File: src/rtl/execute_stage_pkg.sv
// Shared encodings for the EX stage: field widths plus the opcode and funct
// values the ALU decodes.
package execute_stage_pkg;

  localparam int OPCODE_WIDTH = 6;
  localparam int FUNCT_WIDTH  = 6;

  typedef enum logic [OPCODE_WIDTH-1:0] {
    OP_RTYPE = 6'b000000,
    OP_BEQ   = 6'b000100,
    OP_BNE   = 6'b000101,
    OP_ADDI  = 6'b001000,
    OP_ADDIU = 6'b001001,
    OP_SLTI  = 6'b001010,
    OP_SLTIU = 6'b001011,
    OP_ANDI  = 6'b001100,
    OP_ORI   = 6'b001101,
    OP_XORI  = 6'b001110,
    OP_LUI   = 6'b001111,
    OP_LW    = 6'b100011,
    OP_SW    = 6'b101011
  } opcode_e;

  typedef enum logic [FUNCT_WIDTH-1:0] {
    FN_SLL  = 6'b000000,
    FN_SRL  = 6'b000010,
    FN_SRA  = 6'b000011,
    FN_ADD  = 6'b100000,
    FN_ADDU = 6'b100001,
    FN_SUB  = 6'b100010,
    FN_SUBU = 6'b100011,
    FN_AND  = 6'b100100,
    FN_OR   = 6'b100101,
    FN_XOR  = 6'b100110,
    FN_NOR  = 6'b100111,
    FN_SLT  = 6'b101010,
    FN_SLTU = 6'b101011
  } funct_e;

  // Logical immediates are zero-extended; everything else sign-extends.
  function automatic logic imm_zero_ext(input logic [OPCODE_WIDTH-1:0] op);
    return (op == OP_ANDI) || (op == OP_ORI) || (op == OP_XORI);
  endfunction

endpackage

File: src/rtl/execute_stage_alu.sv
// Combinational ALU for the EX stage.
//   a, b    : operands (b is already muxed between rt and extended imm)
//   shamt   : shift amount for SLL/SRL/SRA (shifts apply to b = rt)
//   opcode  : instruction opcode; RTYPE defers to funct
//   funct   : R-type function field
//   result  : ALU output, 0 for unknown opcode/funct
module execute_stage_alu
  import execute_stage_pkg::*;
#(
  parameter int DWIDTH = 32
) (
  input  logic [DWIDTH-1:0]       a,
  input  logic [DWIDTH-1:0]       b,
  input  logic [4:0]              shamt,
  input  logic [OPCODE_WIDTH-1:0] opcode,
  input  logic [FUNCT_WIDTH-1:0]  funct,
  output logic [DWIDTH-1:0]       result
);

  logic [DWIDTH-1:0] slt_s, slt_u;

  assign slt_s = {{(DWIDTH-1){1'b0}}, ($signed(a) < $signed(b))};
  assign slt_u = {{(DWIDTH-1){1'b0}}, (a < b)};

  always_comb begin
    result = '0;
    case (opcode)
      OP_RTYPE: begin
        case (funct)
          FN_ADD, FN_ADDU: result = a + b;
          FN_SUB, FN_SUBU: result = a - b;
          FN_AND:          result = a & b;
          FN_OR:           result = a | b;
          FN_XOR:          result = a ^ b;
          FN_NOR:          result = ~(a | b);
          FN_SLT:          result = slt_s;
          FN_SLTU:         result = slt_u;
          FN_SLL:          result = b << shamt;
          FN_SRL:          result = b >> shamt;
          FN_SRA:          result = $unsigned($signed(b) >>> shamt);
          default:         result = '0;
        endcase
      end
      OP_ADDI, OP_ADDIU, OP_LW, OP_SW: result = a + b;
      OP_SLTI:                         result = slt_s;
      OP_SLTIU:                        result = slt_u;
      OP_ANDI:                         result = a & b;
      OP_ORI:                          result = a | b;
      OP_XORI:                         result = a ^ b;
      // b holds ext(imm); upper extension bits fall off the top.
      OP_LUI:                          result = b << 16;
      OP_BEQ, OP_BNE:                  result = a - b;
      default:                         result = '0;
    endcase
  end

endmodule

File: src/rtl/execute_stage.sv
// MIPS EX stage: operand-B select, ALU, branch target and taken decision,
// all registered into the EX/MEM boundary (one cycle latency).
//   es_clk, es_rst           : clock, synchronous active-high reset
//   es_i_ce                  : valid from decode
//   es_i_alu_src/branch      : B select, conditional-branch flag
//   es_i_pc/imm/alu_op/funct : PC+4, immediate, opcode, funct
//   es_i_data_rs/rt          : register operands
//   es_o_*                   : registered results to MEM
module execute_stage
  import execute_stage_pkg::*;
#(
  parameter int DWIDTH    = 32,
  parameter int IMM_WIDTH = 16,
  parameter int PC_WIDTH  = 32
) (
  input  logic                    es_clk,
  input  logic                    es_rst,
  input  logic                    es_i_ce,
  input  logic                    es_i_alu_src,
  input  logic                    es_i_branch,
  input  logic [PC_WIDTH-1:0]     es_i_pc,
  input  logic [IMM_WIDTH-1:0]    es_i_imm,
  input  logic [OPCODE_WIDTH-1:0] es_i_alu_op,
  input  logic [FUNCT_WIDTH-1:0]  es_i_alu_funct,
  input  logic [DWIDTH-1:0]       es_i_data_rs,
  input  logic [DWIDTH-1:0]       es_i_data_rt,
  output logic [DWIDTH-1:0]       es_o_alu_value,
  output logic [PC_WIDTH-1:0]     es_o_alu_pc,
  output logic [OPCODE_WIDTH-1:0] es_o_opcode,
  output logic [FUNCT_WIDTH-1:0]  es_o_funct,
  output logic                    es_o_zero,
  output logic                    es_o_ce,
  output logic                    es_o_change_pc
);

  logic                  is_beq, is_bne;
  logic [DWIDTH-1:0]     imm_ext, op_b, result;
  logic [PC_WIDTH-1:0]   imm_pc, pc_target;
  logic                  zero, taken;

  assign is_beq = (es_i_alu_op == OP_BEQ);
  assign is_bne = (es_i_alu_op == OP_BNE);

  assign imm_ext = imm_zero_ext(es_i_alu_op)
                 ? {{(DWIDTH-IMM_WIDTH){1'b0}}, es_i_imm}
                 : {{(DWIDTH-IMM_WIDTH){es_i_imm[IMM_WIDTH-1]}}, es_i_imm};

  // Branch compares always use rt, whatever alu_src says.
  assign op_b = (es_i_alu_src && !is_beq && !is_bne) ? imm_ext : es_i_data_rt;

  execute_stage_alu #(.DWIDTH(DWIDTH)) u_alu (
    .a      (es_i_data_rs),
    .b      (op_b),
    .shamt  (es_i_imm[10:6]),
    .opcode (es_i_alu_op),
    .funct  (es_i_alu_funct),
    .result (result)
  );

  assign zero      = (result == '0);
  assign imm_pc    = {{(PC_WIDTH-IMM_WIDTH){es_i_imm[IMM_WIDTH-1]}}, es_i_imm};
  assign pc_target = es_i_pc + (imm_pc << 2);
  assign taken     = es_i_branch & ((is_beq & zero) | (is_bne & ~zero));

  always_ff @(posedge es_clk) begin
    if (es_rst) begin
      es_o_alu_value <= '0;
      es_o_alu_pc    <= '0;
      es_o_opcode    <= '0;
      es_o_funct     <= '0;
      es_o_zero      <= 1'b0;
      es_o_ce        <= 1'b0;
      es_o_change_pc <= 1'b0;
    end else begin
      es_o_ce        <= es_i_ce;
      es_o_change_pc <= es_i_ce & taken;  // single-cycle strobe
      if (es_i_ce) begin
        es_o_alu_value <= result;
        es_o_alu_pc    <= pc_target;
        es_o_opcode    <= es_i_alu_op;
        es_o_funct     <= es_i_alu_funct;
        es_o_zero      <= zero;
      end
    end
  end

endmodule

File: config.mk
export PLATFORM = ihp-sg13g2
export DESIGN_NAME = execute_stage
export DESIGN_NICKNAME = d
export VERILOG_FILES = /design/src/rtl/execute_stage_pkg.sv /design/src/rtl/execute_stage_alu.sv /design/src/rtl/execute_stage.sv
export SDC_FILE = /design/constraint.sdc
export NUM_CORES = 1
export LEC_CHECK = 0
export BUFFER_PORTS_ARGS = -buffer_cell sg13g2_buf_2
export CAP_MARGIN = 0
export CORE_ASPECT_RATIO = 0.6
export CORE_MARGIN = 22
export CORE_UTILIZATION = 30
export DETAILED_ROUTE_END_ITERATION = 8
export GPL_ROUTABILITY_DRIVEN = 0
export PLACE_DENSITY = 0.5
export SLEW_MARGIN = 20
export SYNTH_ARGS = -nofsm -noshare
export SYNTH_HDL_FRONTEND = slang
export SYNTH_SLANG_ARGS = --single-unit
File: constraint.sdc
create_clock -name es_clk -period 5.3 [get_ports es_clk]
set_input_delay 1.06 -clock es_clk [delete_from_list [all_inputs] [get_ports es_clk]]
set_output_delay 1.06 -clock es_clk [all_outputs]
set_load 0.02 [all_outputs]
==> results of run 1 <==
-- cell families after synthesis --
| kind of cell | after synthesis | share of synthesized area (%) |
|---|---|---|
| mux | 131 | 10.2 |
| simple gates | 1284 | 34.0 |
| flops | 79 | 11.8 |
| buf+inv | 505 | 12.7 |
| compound gates | 877 | 27.4 |
| other cells | 1 | 0.0221 |
| xor+xnor | 89 | 3.93 |
-- worst min-delay path, delay by kind of cell (launching register included) --
| family | cells | cell delay (ps) |
|---|---|---|
| DFF | 1 | 170 |
| AOI/OAI and AO/OA | 1 | 50 |
| and+or+nand+nor | 1 | 40 |
-- final timing paths --
| check | end | from | slack (ps) |
|---|---|---|---|
| hold / removal | es_o_funct[3]$_SDFFE_PP0P_ | es_o_funct[3]$_SDFFE_PP0P_ | 300 |
| setup / recovery | es_o_change_pc$_SDFF_PP0_ | es_i_alu_op[3] | -90 |
| hold reg to reg | es_o_funct[3]$_SDFFE_PP0P_ | es_o_funct[3]$_SDFFE_PP0P_ | 300 |
| setup reg to reg | es_o_alu_pc[13]$_SDFFE_PP0P_ | es_o_alu_pc[13]$_SDFFE_PP0P_ | 4760 |
-- per-layer routing --
layer | track usage (%) | up-vias
Metal3 | 26.1 | 1134
Metal2 | 20.7 | 11200
Metal5 | 2.59 | -
Metal1 | - | 11100
Metal4 | 0.465 | 289
-- flip-flops by register name, indices dropped and copies added (netlist names) --
| register | flops |
|---|---|
| es_o_ce | 1 |
| es_o_funct | 6 |
| es_o_opcode | 6 |
| es_o_zero | 1 |
| es_o_alu_pc | 32 |
| es_o_alu_value | 32 |
| es_o_change_pc | 1 |
-- power by group --
| part | internal [mW] | total, mW | switching, mW |
|---|---|---|---|
| Combinational | 0.456 | 1.33 | 0.877 |
| Clock | 0.463 | 0.680 | 0.213 |
| Sequential | 0.852 | 0.863 | 0.0111 |
-- per-stage QoR --
stage | setup TNS (ps) | setup slack, ps
after detailed placement | -435 | -243
after floorplan | 0 | 1160
after global routing | 0 | 1.57
final | -145 | -92.6
after CTS | 0 | 95.2
after global placement | -367 | -207
-- cell usage after synthesis, drive strengths merged, types with 55 or more instances --
master	instances
nand2	315
mux2	82
a221oi	101
a22oi	87
buf	435
inv	70
nor4	55
dfrbpq	79
and2	90
nor3	125
o21ai	288
nor2	322
a21o	81
a21oi	320
xnor2	65
nand3	113
-- repair_timing --
action | 4_1_cts | 5_1_grt
resized for setup | 0 | 2
setup buffers | 0 | 5
endpoints found under the setup margin | 0 | 2
-- cell type report --
class	instances	area, um2	area share (%)
inverter	70	388	1.09
tie	79	573	1.61
clock buffer	17	771	2.16
clock inverter	1	5.44	0.0152
multi-input combinational	2381	24800	69.5
timing repair buffer	655	5280	14.8
sequential	79	3870	10.8
==> impl_metrics.ini, run 1 <==
[global_route]
grt-ovfl-total = 0
antenna_found_initial = 0
grt_max_degree = 17
grt_usage_pct = 12.7
grt_pass1_wl_mm = 197
first_global_vias = 24200

[timing]
worst_pin_slew_ps = 624
hold_slack_ps = 299
max_freq_mhz = 185
finalCritPeriodShare_pct = 102
worst_slack_ps = -92.6
max_slew_margin_pct = 75.1
finClkSkew_ps = 0
finalCriticalPeriod_ps = 5390
setup-violations-final = 2
drv_fanout = 1
maxSlewViolCount = 0
hold_violations = 0
rsz0062_at_grt = no

[layout]
n_fill_cell = 7674
drive_gt1_share_pct = 8.87
final_area_um2 = 35700
nets = 3412
insertedDiodeCount = 0
fin_util_pct = 33.1
final_common_cell = buf_1
area_delta_synth_final_pct = 8.73
final_cell_mix = buf_1 (408), nor2_1 (319), nand2_1 (313), a21oi_1 (313), o21ai_1 (288)
fin_cells = 3282

[worst_hold_path]
min_path_type = flip-flop to flip-flop
hold_depth = 2

[power]
vdd_ir_drop_max_uv = 7000
power_density_nw_per_um2 = 80.5
total_power_mw = 2.88
leakage_nw = 4590

[detailed_routing]
vias = 23700
ant_nets = 0
routedWlPerCell_um = 43.7
wl_metal3_mm = 79.5
dr.pass1.iters = 5
drc = 0
drt-vias-per-instance = 7.21
drt-metal2-wl_mm = 48.7
drt_wl_total_mm = 143
initialDrtViolationCount = 1794
wl_metal4_mm = 6.57
top_layer = Metal5

[floorplanning]
dieWidth_um = 471
core_um2 = 108000
dieArea_um2 = 142000
num_rows = 67
boundaryPins = 208
die_y_um = 300
start_util_pct = 30.4
n_tap_cell = 0

[yosys]
yosysSeqAreaShare_pct = 11.8
synth.top_cell.area_share_pct = 11.8
syn-instance-count = 2966
ys.flop_type = dfrbpq_1
ys_ff_latch = 79
synth.area.top_cells = dfrbpq_1 (12%), a21oi_1 (8.7%), o21ai_1 (8.0%), nor2_1 (7.0%), nand2_1 (6.9%)
yosysWarningCount = 1
synthDistinctLibCells = 39
syn_area_per_cell_um2 = 11.1
synthesis.area_um2 = 32900
yosysTopAreaCell = dfrbpq_1

[worst_setup_path]
reg2regPathDepth = 3
cp_slowest_cell = a221oi_1
crit_required_ps = 5410
end_kind = flip-flop
criticalPathCategory = input port to flip-flop
cp_max_fo = 7
cp_common_cell = nand4_1
cp_cell_sequence = buf_2 > nor2_2 > nand3_1 > buf_1 > a221oi_1 > buf_1 > a22oi_1 > mux2_1 > mux2_1 > a22oi_1 > nand4_1 > a221oi_1 > and4_1 > nand4_1 > nor3_1 > nand4_1 > buf_2 > nor4_2 > nand4_1 > nor4_2 > xnor2_1 > and4_1
critPathMaxStageDelay_ps = 360
cp.buffers_inverters = 4
crit_arrival_ps = 5500
startpoint_type = input port
cp_top_family = simple AND/OR/NAND/NOR gates
crit_cells = 22

[place]
portBuffers = 207
placed_cell_area_um2 = 34900
hpwl_mm = 125
dp.cells = 3259

[run_status]
violations = max-fanout violations, negative setup slack
status = finished with violations

[clocking]
clock_latency_ps = 230
tritoncts = built
cts.clk_slew.worst_paths_ps = 30
hold_buffers = 0
cts_buffers = 17
cts_sinks = 79
cts_root_buf = buf_16
cts_max_level = 4
clockBufferDepth = 2

[flow_run]
drv_cap = 0
No activity file was read; power rests on OpenSTA's default activity.
==> inputs of run 2 (changes only) <==
--- a/config.mk
+++ b/config.mk
@@ -12,6 +12,7 @@
 export CORE_UTILIZATION = 30
 export DETAILED_ROUTE_END_ITERATION = 8
 export GPL_ROUTABILITY_DRIVEN = 0
+export MAX_ROUTING_LAYER = Metal4
 export PLACE_DENSITY = 0.5
 export SLEW_MARGIN = 20
 export SYNTH_ARGS = -nofsm -noshare
==> run 2 against run 1 <==
Sequential share of layout area hardly changed. Wire length rose by 0.91%. Final area is 0.24% higher. Die area stayed put. Critical path type unchanged. Largest cell class unchanged. Largest power group unchanged. Sequential power about the same. First-iteration DRC count up 24%. Clock power hardly changed. Count of clock-buffer cells in the layout unchanged. Clock skew stayed put. The flow still finishes with violations (max-fanout violations, negative setup slack). Register-to-register slack better by 20 ps. Highest routed layer is now Metal4. Global-route usage increased by 5.0 points.
==> impl_metrics.ini, run 2 (synthesized netlist as in run 1, its figures left out) <==
[floorplanning]
n_tap_cell = 0
boundaryPins = 208
start_util_pct = 30.4
dieWidth_um = 471
die_y_um = 300
core_um2 = 108000
num_rows = 67
dieArea_um2 = 142000

[layout]
final_cell_mix = buf_1 (413), nor2_1 (319), a21oi_1 (313)
final_common_cell = buf_1
final_area_um2 = 35800
area_delta_synth_final_pct = 8.99
nets = 3421
reg_top3 = es_o_alu_pc x32, es_o_alu_value x32
n_fill_cell = 7676
insertedDiodeCount = 0
drive_gt1_share_pct = 8.99

[power]
vdd_ir_drop_max_uv = 7050
power_density_nw_per_um2 = 81.1
leakage_nw = 4580

[timing]
hold_slack_ps = 303
worst_pin_slew_ps = 683
setup-violations-final = 2
max_freq_mhz = 184
finalCritPeriodShare_pct = 103
drv_fanout = 1
max_slew_margin_pct = 72.8
fin_setup_tns_ps = -237
rsz0062_at_grt = no
finalCriticalPeriod_ps = 5440
worst_slack_ps = -140
finClkSkew_ps = 0
maxSlewViolCount = 0
hold_violations = 0

[clocking]
cts_max_level = 4
tritoncts = built
clockBufferDepth = 2
cts.clk_slew.worst_paths_ps = 30
hold_buffers = 0
clock_latency_ps = 230
cts_sinks = 79
cts_buffers = 17
cts_root_buf = buf_16

[place]
portBuffers = 207
hpwl_mm = 125
placed_cell_area_um2 = 34900

[worst_setup_path]
cp.buffers_inverters = 4
cp_slowest_cell = a221oi_1
end_kind = flip-flop
startpoint_type = input port
cp_max_fo = 8
crit_required_ps = 5410
crit_arrival_ps = 5550
cp_cell_sequence = buf_2 > nor2_2 > nand3_1 > buf_1 > a221oi_1 > buf_1 > a21oi_1 > nand2_1 > nand3_1 > a221oi_1 > a221oi_1 > or4_1 > nor4_1 > nand4_1 > nor3_1 > nand4_1 > buf_2 > nor4_2 > nand4_1 > nor4_2 > xnor2_1 > and4_1
critPathMaxStageDelay_ps = 300
criticalPathCategory = input port to flip-flop
cp_top_family = simple AND/OR/NAND/NOR gates

[flow_run]
drv_cap = 0

[detailed_routing]
ant_nets = 0
initialDrtViolationCount = 2219
routedWlPerCell_um = 44.0
vias = 23800
drt_wl_total_mm = 145
dr.pass1.iters = 7
drt-vias-per-instance = 7.22
drc = 0

[global_route]
grt-ovfl-total = 0
antenna_found_initial = 0
grt_usage_pct = 17.7
grt_max_degree = 17
grt_pass1_wl_mm = 199
first_global_vias = 24100

[run_status]
violations = max-fanout violations, negative setup slack
status = finished with violations

[worst_hold_path]
min_path_type = flip-flop to flip-flop
-- run 2: routing by layer --
metal | GRT usage [%] | up-vias | wire length, um
Metal1 | - | 11100 | -
Metal2 | 21.5 | 11600 | 50700
Metal3 | 28.7 | 1067 | 88000
Metal4 | 0.0298 | 0 | 6120
Metal5 | - | - | 0
-- run 2: what timing repair did --
item                       4_1_cts  5_1_grt
setup buffers                    0       14
setup endpoints to repair        0        2
gates resized for setup          0        5
-- run 2: final timing paths --
check / start / endpoint / slack, ps / cells after the start
max: es_i_alu_op[3] / es_o_change_pc$_SDFF_PP0_ / -140 / 22
min: es_o_alu_value[14]$_SDFFE_PP0P_ / es_o_alu_value[14]$_SDFFE_PP0P_ / 300 / 2
max reg2reg: es_o_alu_pc[13]$_SDFFE_PP0P_ / es_o_alu_pc[13]$_SDFFE_PP0P_ / 4780 / 3
min reg2reg: es_o_alu_value[14]$_SDFFE_PP0P_ / es_o_alu_value[14]$_SDFFE_PP0P_ / 300 / 2
-- run 2: power by group --
part | total, mW | internal, mW | switching, mW
combinational | 1.36 | 0.459 | 0.901
clock | 0.681 | 0.463 | 0.214
sequential | 0.863 | 0.852 | 0.0109
-- run 2: area by class of cell --
cell class | count | area, um2 | area share, %
multi-input cells | 2381 | 24800 | 69.4
repair buffers | 664 | 5360 | 15.0
flip-flops and latches | 79 | 3870 | 10.8
clock buffers | 17 | 771 | 2.15
tie cells | 79 | 573 | 1.60
inverters | 70 | 388 | 1.08
clock inverters | 1 | 5.44 | 0.0152
-- run 2: tightest hold or removal path, cell delays in order, from the launching register on --
cell and delay [ps]:
dfrbpq_1 170, nand2_1 40, a21oi_1 50
-- run 2: through the flow --
step	cells	total power [mW]	utilization (%)	setup slack, ps
floorplan	3044	1.73	-	1160
global placement	3259	2.16	32.3	-207
global route	3291	3.02	33.1	6.63
CTS	3277	2.85	33.0	95.2
finish	3291	2.90	33.1	-140
detailed placement	3259	2.15	32.3	-243
